<file path="src/rtl/mem_bridge.sv">
// Core-to-wide-bus memory bridge: aligns byte/half/word accesses onto a strobed bus,
// tracks up to DEPTH in-order transactions and extends load data on the way back.
package mem_bridge_pkg;
  typedef enum logic [1:0] {
    BYTE = 2'd0,
    HALF = 2'd1,
    WORD = 2'd2
  } mem_access_size_t;
endpackage

module mem_bridge
  import mem_bridge_pkg::*;
#(
  parameter int ADDR_WIDTH = 32,
  parameter int BUS_WIDTH  = 64,
  parameter int DEPTH      = 4
) (
  input  logic                   clk,
  input  logic                   reset,
  input  logic                   req_valid,
  output logic                   req_ready,
  input  logic [ADDR_WIDTH-1:0]  req_addr,
  input  mem_access_size_t       req_size,
  input  logic                   req_wr,
  input  logic                   req_unsigned,
  input  logic [31:0]            req_wdata,
  output logic                   rsp_valid,
  output logic [31:0]            rsp_rdata,
  output logic                   rsp_err,
  output logic                   mem_req_valid,
  input  logic                   mem_req_ready,
  output logic [ADDR_WIDTH-1:0]  mem_addr,
  output logic                   mem_wr,
  output logic [BUS_WIDTH-1:0]   mem_wdata,
  output logic [BUS_WIDTH/8-1:0] mem_wstrb,
  input  logic                   mem_rsp_valid,
  input  logic [BUS_WIDTH-1:0]   mem_rdata
);
  localparam int STRB_W = BUS_WIDTH / 8;
  localparam int LANE_W = $clog2(STRB_W);
  localparam int PTR_W  = $clog2(DEPTH);

  localparam logic [PTR_W-1:0] PTR_ONE   = PTR_W'(1);
  localparam logic [PTR_W:0]   COUNT_ONE = (PTR_W + 1)'(1);
  localparam logic [PTR_W:0]   COUNT_MAX = (PTR_W + 1)'(DEPTH);

  if (!(BUS_WIDTH == 32 || BUS_WIDTH == 64)) begin : g_bad_bus_width
    $error("mem_bridge: BUS_WIDTH must be 32 or 64");
  end
  if (DEPTH < 2 || DEPTH > 16 || (DEPTH & (DEPTH - 1)) != 0) begin : g_bad_depth
    $error("mem_bridge: DEPTH must be a power of two in 2..16");
  end

  typedef struct packed {
    logic [LANE_W-1:0] lane;
    mem_access_size_t  size;
    logic              uns;
    logic              wr;
  } entry_t;

  entry_t            fifo_mem [DEPTH];
  logic [PTR_W-1:0]  wr_ptr_reg;
  logic [PTR_W-1:0]  rd_ptr_reg;
  logic [PTR_W:0]    count_reg;
  logic              rsp_valid_reg;
  logic              rsp_err_reg;
  logic [31:0]       rsp_rdata_reg;

  logic              aligned;
  logic              full;
  logic              empty;
  logic              push;
  logic              pop;
  logic              mis_accept;
  logic [LANE_W-1:0] lane;
  logic [STRB_W-1:0] strb_base;
  entry_t            push_entry;
  entry_t            head;
  logic [31:0]       lane_word;
  logic [31:0]       load_data;
  logic [31:0]       rsp_rdata_next;

  // ---------------------------------------------------------------- request side
  always_comb begin
    aligned = 1'b0;
    case (req_size)
      BYTE:    aligned = 1'b1;
      HALF:    aligned = ~req_addr[0];
      WORD:    aligned = (req_addr[1:0] == 2'b00);
      default: aligned = 1'b0;
    endcase
  end

  assign lane  = req_addr[LANE_W-1:0];
  assign full  = (count_reg == COUNT_MAX);
  assign empty = (count_reg == '0);
  assign pop   = mem_rsp_valid & ~empty;

  // A misaligned request is answered locally, so it waits until nothing is in
  // flight and no memory response is about to occupy the response slot.
  assign req_ready     = aligned ? (mem_req_ready & ~full) : (empty & ~pop);
  assign mem_req_valid = req_valid & aligned & ~full;
  assign push          = mem_req_valid & mem_req_ready;
  assign mis_accept    = req_valid & ~aligned & empty & ~pop;

  assign mem_addr = {req_addr[ADDR_WIDTH-1:LANE_W], {LANE_W{1'b0}}};
  assign mem_wr   = req_wr;

  for (genvar gi = 0; gi < STRB_W; gi++) begin : g_wdata
    assign mem_wdata[8*gi +: 8] = (req_size == BYTE) ? req_wdata[7:0] :
                                  (req_size == HALF) ? req_wdata[8*(gi%2) +: 8] :
                                                       req_wdata[8*(gi%4) +: 8];
  end

  always_comb begin
    strb_base = '0;
    case (req_size)
      BYTE:    strb_base = STRB_W'(4'h1);
      HALF:    strb_base = STRB_W'(4'h3);
      WORD:    strb_base = STRB_W'(4'hF);
      default: strb_base = '0;
    endcase
    mem_wstrb = req_wr ? (strb_base << lane) : '0;
  end

  assign push_entry = '{lane: lane, size: req_size, uns: req_unsigned, wr: req_wr};

  // ---------------------------------------------------------------- tracking FIFO
  always_ff @(posedge clk) begin
    if (push) begin
      fifo_mem[wr_ptr_reg] <= push_entry;
    end
  end

  always_ff @(posedge clk) begin
    if (reset) begin
      wr_ptr_reg <= '0;
      rd_ptr_reg <= '0;
      count_reg  <= '0;
    end else begin
      if (push) begin
        wr_ptr_reg <= wr_ptr_reg + PTR_ONE;
      end
      if (pop) begin
        rd_ptr_reg <= rd_ptr_reg + PTR_ONE;
      end
      case ({push, pop})
        2'b10:   count_reg <= count_reg + COUNT_ONE;
        2'b01:   count_reg <= count_reg - COUNT_ONE;
        default: count_reg <= count_reg;
      endcase
    end
  end

  // ---------------------------------------------------------------- response side
  assign head      = fifo_mem[rd_ptr_reg];
  assign lane_word = 32'(mem_rdata >> {head.lane, 3'b000});

  always_comb begin
    load_data = lane_word;
    case (head.size)
      BYTE:    load_data = {{24{~head.uns & lane_word[7]}}, lane_word[7:0]};
      HALF:    load_data = {{16{~head.uns & lane_word[15]}}, lane_word[15:0]};
      default: load_data = lane_word;
    endcase
  end

  assign rsp_rdata_next = (pop & ~head.wr) ? load_data : 32'h0;

  always_ff @(posedge clk) begin
    if (reset) begin
      rsp_valid_reg <= 1'b0;
      rsp_err_reg   <= 1'b0;
      rsp_rdata_reg <= 32'h0;
    end else begin
      rsp_valid_reg <= pop | mis_accept;
      rsp_err_reg   <= mis_accept;
      rsp_rdata_reg <= rsp_rdata_next;
    end
  end

  assign rsp_valid = rsp_valid_reg;
  assign rsp_err   = rsp_err_reg;
  assign rsp_rdata = rsp_rdata_reg;

endmodule

</file>
<file path="config.mk">
export PLATFORM = asap7
export DESIGN_NAME = mem_bridge
export DESIGN_NICKNAME = d
export VERILOG_FILES = /design/src/rtl/mem_bridge.sv
export SDC_FILE = /design/constraint.sdc
export NUM_CORES = 1
export LEC_CHECK = 0
export BUFFER_PORTS_ARGS = -buffer_cell BUFx2_ASAP7_75t_R
export CAP_MARGIN = 20
export CORE_UTILIZATION = 40
export CORNER = WC
export DETAILED_ROUTE_END_ITERATION = 6
export GPL_TIMING_DRIVEN = 0
export HOLD_SLACK_MARGIN = 12.0
export PLACE_DENSITY = 0.69
export SYNTH_ARGS = -nofsm -noshare
export SYNTH_HDL_FRONTEND = slang
export SYNTH_SLANG_ARGS = --single-unit
</file>
<file path="constraint.sdc">
# times in ps, capacitances in fF
create_clock -name clk -period 1511 [get_ports clk]
set_clock_uncertainty 15 [all_clocks]
set_input_delay 0 -clock clk [delete_from_list [all_inputs] [get_ports clk]]
set_output_delay 0 -clock clk [all_outputs]
set_load 1 [all_outputs]
</file>
==> Word level (Yosys, flattened, before mapping) <==
Memories as Yosys holds them, arrays and structs flattened. A register that Yosys moved wholly into a read port is not among the register bits.
Index checks and enable logic that the tools add are counted.
W data, S select, Z words.
{ "totals": {"ramBits": 28, "register_bits": 41, "latchBits": 0, "memories": 1, "romBits": 0, "out_inout_bits": 141, "in_bits": 137, "elab_cells": 61} }
{ "classes": {"add_sub_neg": 4, "mul": 0, "order_cmp": 0, "n_bitwise": 21, "shift": 2, "div": 0, "n_mux": 15, "n_reduce_logical": 6, "n_eq_ne": 6} }
{ "mem_list": {"columns": ["name", "words", "width", "rd", "rd_clocked_by_memory_dff", "wr", "line", "rtl"], "rows": [
  ["fifo_mem", 4, 7, 1, 1, 1, "61", "entry_t fifo_mem [DEPTH];"]
]} }
{ "op_table": {"columns": ["op", "n"], "rows": [
  ["$pmux W32 S2", 1],
  ["$shr A64 B6 Y32", 1],
  ["$mux W8", 6],
  ["$and A1 B1 Y1", 12],
  ["$pmux W4 S3", 1],
  ["$not A1 Y1", 8],
  ["$shl A8 B3 Y8", 1],
  ["$eq A2 B1 Y1 const B", 3],
  ["$logic_not A2 Y1", 3],
  ["$pmux W3 S2", 1],
  ["$add A2 B1 Y2 const B", 2],
  ["$eq A2 B2 Y1 const B", 2],
  ["$mux W2", 2],
  ["$add A3 B1 Y3 const B", 1],
  ["$eq A3 B3 Y1 const B", 1],
  ["$logic_not A3 Y1", 1],
  ["$mux W1", 3],
  ["$pmux W1 S3", 1],
  ["$sub A3 B1 Y3 const B", 1],
  ["$reduce_bool A2 Y1", 1],
  ["$reduce_or A2 Y1", 1],
  ["$or A1 B1 Y1", 1]
]} }

==> Longest topological paths before layout <==
Gate-level depths: netlist of the first run.
{ "depth": {"ltp_word": 7, "depth_mapped": 11, "depth_no_buf": 7} }

==> Least setup slack after synthesis of the first run <==
OpenSTA, ideal clock, no wires.
{ "synth_timing": {"kind": "register to register", "start": "reg with a tool-made name", "end": "reg rsp_rdata_reg[21], in the netlist rsp_rdata[21]", "setup_ps": 9.2, "n_path_buf": 2, "arrival_ps": 524.5, "synth_period_minus_slack_ps": 548.7, "t_required_ps": 1486.8, "slack_ps": 962.3, "stages_incl_launch_ff": 10, "cell_sequence": "DFFHQNx1 INVx2 BUFx3 AO211x2 AOI211x1 AO33x2 OA31x2 AO21x2 BUFx6f AO21x2"} }
{ "synth_rtl": {"columns": ["item", "line", "rtl"], "rows": [
  ["end signal, assigned", "178", "rsp_rdata_reg <= rsp_rdata_next;"],
  ["end, declared", "67", "logic [31:0] rsp_rdata_reg;"]
]} }

==> impl_results.md, run 1 <==
* WP data required at 1569 ps
* PostCTS Resize Cnt at 0
* Die X at 16.3 um
* Reg2reg setup slack at 881 ps
* PwrDens at 2210 nW/um^2
* Ys Warns at 1
* Max reg flops at 32
* Worst-margin pin slew at 132 ps
* DIE AREA at 267 um^2
* Final #Nets at 1226
* Antenna viol nets, final at 0
* H-tree Lvls at 3
* Post-Syn Instances at 746
* DRT Wirelength at 2390 um
* Largest area contributor in the netlist: DFFHQNx1
* Fraction of layout cells with a size suffix above 1 at 0.614
* Top Ports at 278
* 1st-iter DRT viols at 154
* Leakage at 1440 nW
* Hold path start: req_size[0]
* Dpl cells at 1094
* Root buffer cell: BUFx4
* RSZ-0062 raised after global routing: no
* Routed len/inst at 2.00 um
* PnR worst setup slack at 881 ps
* Reg2Reg Depth at 12
* Hold endpoint: fifo_mem[0][2]
* Vias at 8010
* Clock Latency Late Sink at 93 ps
* DR vias/cell at 6.69
* Grt peak-use layer: M2
* First-pass GRT wire length at 3660 um
* Syn Area/Cell at 0.110 um^2
* Worst Path Max Fanout at 10
* Clk pin slew, worst setup/hold paths at 37 ps
* Post-synthesis sequential area ratio at 0.252
* TritonRoute pass-1 iters at 4
* Post-Route Setup TNS at 0 ps
* PortBufs at 242
* M2 usage at 0.217
* Fin util at 0.554
* Diodes inserted at 0
* Ratio of final minimum period to clock period at 0.417
* Final non-filler cell total at 1198
* CTS Buffer Depth at 2
* Worst hold path class: in2reg
* Die Ht at 16.3 um
* Drt drc at 0
* Hold Vio Cnt, Final at 0
* Worst hold stages at 4
* Async set-or-reset flop fraction in the synthesized netlist at 0
* Setup CP Type: reg2reg
* Final Max Slew Viols at 0
* Main synth FF type: DFFHQNx1
* Yosys cell types at 38
* Final setup violation count at 0
* CTS Buf Count at 9
* Post-route cell area at 111 um^2
* CTS Sinks at 71
* Placer's final routability congestion estimate at 0.615
* CTS tree: built
* Multi-input gate area at 49.4 um^2
* Initial Utilization at 0.409
* Layout area overhead at 35.3%
* GRT overflow at 0
* Peak supply drop at 0.710 mV
* Yosys reg bits at 71
* Global-route usage over all layers at 0.106
* Cell Rows at 52
* CP endpoint kind: register
* M3 Use GR at 0.214
* Post-synth top cells: BUFx2 (120), AO21x1 (119), DFFHQNx1 (71), AND3x1 (62), AND2x2 (58)
* Largest net degree at the start of global routing at 13
* Placed inst area at 103 um^2
* Critical path arrival at 688 ps
* Synth area leaders: DFFHQNx1 (25%), AO21x1 (13%), BUFx2 (11%), AND3x1 (6.6%), OA21x2 (6.5%)
* Max-cap violations at 0
* Max Fclk at 1.59 GHz
* Setup crit start kind: register
* Yosys top cell area share at 0.252
* Post-DP HPWL at 1940 um
* Worst relative slew slack at 0.587
* Register area at 20.7 um^2
* RR Endpoint: rsp_rdata[8]
* Layout fillers at 1176
* Status: finished clean
* Synthesized area at 82.3 um^2
* Core footprint at 201 um^2
* Tmin final at 630 ps
* Pre-CTS setup slack at 914 ps
* M4 global-route usage at 0.0394
* Number of global-route vias before repair at 7758
* Count leader, synth: BUFx2
-- cells by family after synthesis --
logic type | count (synthesis) | synth area share
other cells | 1 | 0.000532
compound gates | 270 | 0.356
buf+inv | 183 | 0.147
simple gates | 215 | 0.234
xor+xnor | 6 | 0.0117
flops | 71 | 0.252
-- critical path, cell delays in order, from the launching register on --
cell and delay [ps]:
DFFHQNx1 103, BUFx6f 46, AND2x2 35, AO211x2 39, BUFx2 49, NAND2x1 45
BUFx2 61, BUFx2 63, AO21x1 40, BUFx2 30, AO21x1 28, BUFx2 26
AO21x1 26
-- how the worst max path moves through the flow --
stage / endpoint / from / cells after the start / slack, ps
2_1_floorplan: rsp_rdata[21] / register / 9 / 962
3_3_place_gp: rsp_rdata[23] / register / 9 / 913
3_5_place_dp: rsp_rdata[21] / register / 9 / 914
4_1_cts: rsp_rdata[8] / register / 12 / 889
5_1_grt: rsp_rdata[8] / register / 12 / 864
6_report: rsp_rdata[8] / register / 12 / 881
-- layer usage --
layer  up-vias  wire length [um]  share of wire
M7           -                 0              0
M6           0                 0              0
M5           0               192          0.080
M4         191               280           0.12
M3         663              1120           0.47
M2        3934               798           0.33
M1        3222                 -              -
-- cell type report --
type,instances,area share
flip-flops and latches,71,0.186
clock inverters,4,0.00288
plain buffers,128,0.0868
multi-input cells,491,0.444
tie cells,3,0.00118
inverters,55,0.0218
repair buffers,330,0.216
well taps,104,0.0273
clock buffers,12,0.0135
-- where the power goes --
part | switching (mW) | leakage, nW | internal (mW) | total (mW)
logic | 0.0727 | 1210 | 0.0860 | 0.160
registers | 0.00311 | 200 | 0.0517 | 0.0550
clock network | 0.0156 | 31.6 | 0.0155 | 0.0312
-- what timing repair did --
action / in CTS / in global routing
hold buffers: 86 / 2
setup buffers: 0 / 0
hold endpoints to repair: 64 / 2
-- cell usage in the layout, fill, tap and decap left out, types with 11 or more instances in the layout --
cell      synthesis  final
OR3x1            15     15
OR2x2            11     11
NAND2x1          41     41
AO21x1          119    119
AND3x1           62     62
NOR2x1           15     15
OA21x2           52     52
AND2x2           58     58
AO21x2           11     11
DFFHQNx1         71     71
INVx1            54     54
BUFx2           120    452
OA211x2          39     39
-- metrics by stage --
| step | power (mW) | hold WS [ps] |
|---|---|---|
| after CTS | 0.245 | 12.6 |
| after global placement | 0.205 | 15.9 |
| after floorplan | 0.177 | -17.2 |
| after global routing | 0.255 | 14.0 |
| after detailed placement | 0.205 | 16.0 |
| final | 0.246 | 15.9 |
No activity file was read; power rests on OpenSTA's default activity.
==> run 2: changes to the inputs <==
PLACE_DENSITY = 0.72   (was 0.69)
clock period = 520 ps   (was 1511 ps; I/O delays follow)
==> impl_results.md, run 2 (synthesis gave the netlist of run 1 again) <==
* Global-route usage over all layers at 0.108 (+0.00188)
* Setup crit start kind: register
* Routed len/inst at 2.05 um (+2.6%)
* 1st-iter DRT viols at 128 (-17%)
* Status: complete, but fails checks
* PnR worst setup slack at -39.1 ps (-920 ps)
* Die X at 16.3 um (unchanged)
* Final non-filler cell total at 1207 (+0.75%)
* H-tree Lvls at 3 (unchanged)
* Number of global-route vias before repair at 7888 (+1.7%)
* Diodes inserted at 0 (unchanged)
* Failing checks: negative setup slack
* Worst-margin pin slew at 128 ps (-3.85 ps)
* DIE AREA at 267 um^2 (unchanged)
* PwrDens at 6700 nW/um^2 (+200%)
* Drt drc at 0 (unchanged)
* Max Fclk at 1.79 GHz (+13%)
* Worst relative slew slack at 0.599 (+0.0120)
* Antenna viol nets, final at 0 (unchanged)
* Layout area overhead at 40.0%
* Top Ports at 278 (unchanged)
* TritonRoute pass-1 iters at 4 (unchanged)
* Initial Utilization at 0.409 (unchanged)
* Core footprint at 201 um^2 (unchanged)
* Cell Rows at 52 (unchanged)
* CTS tree: built
* Final Max Slew Viols at 0 (unchanged)
* Max-cap violations at 0 (unchanged)
* Peak supply drop at 2.63 mV (+270%)
* Placer's final routability congestion estimate at 0.604 (-1.9%)
* First-pass GRT wire length at 3710 um (+1.1%)
* Pwr Total at 0.772 mW (+210%)
* WP data required at 594 ps (-975 ps)
* Setup CP Type: reg2reg
* Root buffer cell: BUFx4
* CTS Buf Count at 9 (unchanged)
* Final #Nets at 1236 (+0.82%)
* Clk pin slew, worst setup/hold paths at 37 ps (about the same)
* Most common cell after layout, fill and taps aside: BUFx2
* Post-DP HPWL at 1930 um (-0.51%)
* DRT Wirelength at 2470 um (+3.3%)
* DR vias/cell at 6.78 (+1.4%)
* PortBufs at 242 (unchanged)
* Dpl cells at 1094 (unchanged)
* RSZ-0062 raised after global routing: yes
* Tmin final at 559 ps (-71.0 ps)
* Final setup violation count at 24 (+24)
* Vias at 8181 (+2.1%)
* GRT overflow at 0 (unchanged)
* Die Ht at 16.3 um (unchanged)
* Most frequent cells in the layout: BUFx2 (427), AO21x1 (119), DFFHQNx1 (71), AND3x1 (62), AND2x2 (57)
* Largest net degree at the start of global routing at 13 (unchanged)
* CP endpoint kind: register
* Clock Latency Late Sink at 93 ps (about the same)
* Worst Path Max Fanout at 6 (-4)
* Fraction of layout cells with a size suffix above 1 at 0.620 (+0.00587)
* Leakage at 1560 nW (+7.8%)
* CTS Sinks at 71 (unchanged)
* Hold Vio Cnt, Final at 0 (unchanged)
* Critical path arrival at 633 ps (-55 ps)
* Worst hold path class: in2reg
* Max reg flops at 32 (unchanged)
* Ratio of final minimum period to clock period at 1.08 (+0.658)
* CTS Buffer Depth at 2 (unchanged)
## run 2: cell types whose count changed in the layout (fill, tap and decap cells not counted)
cell	change
BUFx2	-25
BUFx6f	+15
BUFx3	+9
BUFx12f	+6
BUFx4f	+3
NAND2x1	-3
NAND2x2	+3
INVx3	-2
AND2x2	-1
AND2x4	+1
BUFx10	+1
BUFx24	+1
BUFx4	+1
## run 2: cell type report
cell class / instances / area [um^2]
plain buffers: 127 / 11.5
clock buffers: 13 / 2.11
clock inverters: 2 / 0.175
fillers: 1128 / 85.7
inverters: 55 / 2.42
multi-input cells: 491 / 49.7
flip-flops and latches: 71 / 20.7
well taps: 104 / 3.03
tie cells: 3 / 0.131
repair buffers: 341 / 25.5
## run 2: worst paths after layout
check / cells after the start / to / startpoint / slack (ps)
setup / recovery: 10 / rsp_rdata[21] / register / -39
hold / removal: 5 / rsp_rdata[31] / mem_rdata[55] / 15
setup reg to reg: 10 / rsp_rdata[21] / register / -39
hold reg to reg: 1 / fifo_mem[2][6] / fifo_mem[2][6] / 74
## run 2: per-layer routing
layer / routed length (um) / GRT usage
M7: 0 / 0
M4: 301 / 0.0421
M5: 165 / 0.0420
M2: 820 / 0.218
M3: 1180 / 0.221
M6: 0 / 0
## run 2: report_power, final
group	internal, mW	switching [mW]	leakage, nW
combinational	0.278	0.221	1310
sequential	0.150	0.00935	200
clock	0.0651	0.0463	43.6
total	0.493	0.277	1560
## run 2: what timing repair did
item / in CTS / in global routing
setup endpoints to repair: 31 / 34
setup buffers: 10 / 8
cloned: 1 / 7
endpoints found under the hold margin: 65 / 1
hold buffers: 72 / 1
gates resized for setup: 38 / 28
pin swaps: 4 / 12
## run 2: worst max-delay path: stages, from the launching register on
cell	delay, ps
DFFHQNx1	112
BUFx6f	48
BUFx12f	28
OA211x2	57
BUFx6f	33
OA21x2	35
OA21x2	36
OR4x1	64
AO21x2	52
BUFx6f	33
AO21x2	39
## run 2: per-stage QoR
stage | worst slack, ps | setup TNS, ps | instance area (um^2) | util | hold slack [ps]
6_report | -39.1 | -681 | 115 | 0.573 | 15.0
2_1_floorplan | -25.0 | -250 | 82.5 | - | -17.2
4_1_cts | -35.7 | -601 | 113 | 0.560 | 12.5
3_3_place_gp | -77.0 | -1622 | 103 | 0.513 | 17.1
5_1_grt | -54.6 | -1078 | 115 | 0.573 | 12.7
3_5_place_dp | -78.9 | -1679 | 103 | 0.513 | 16.5
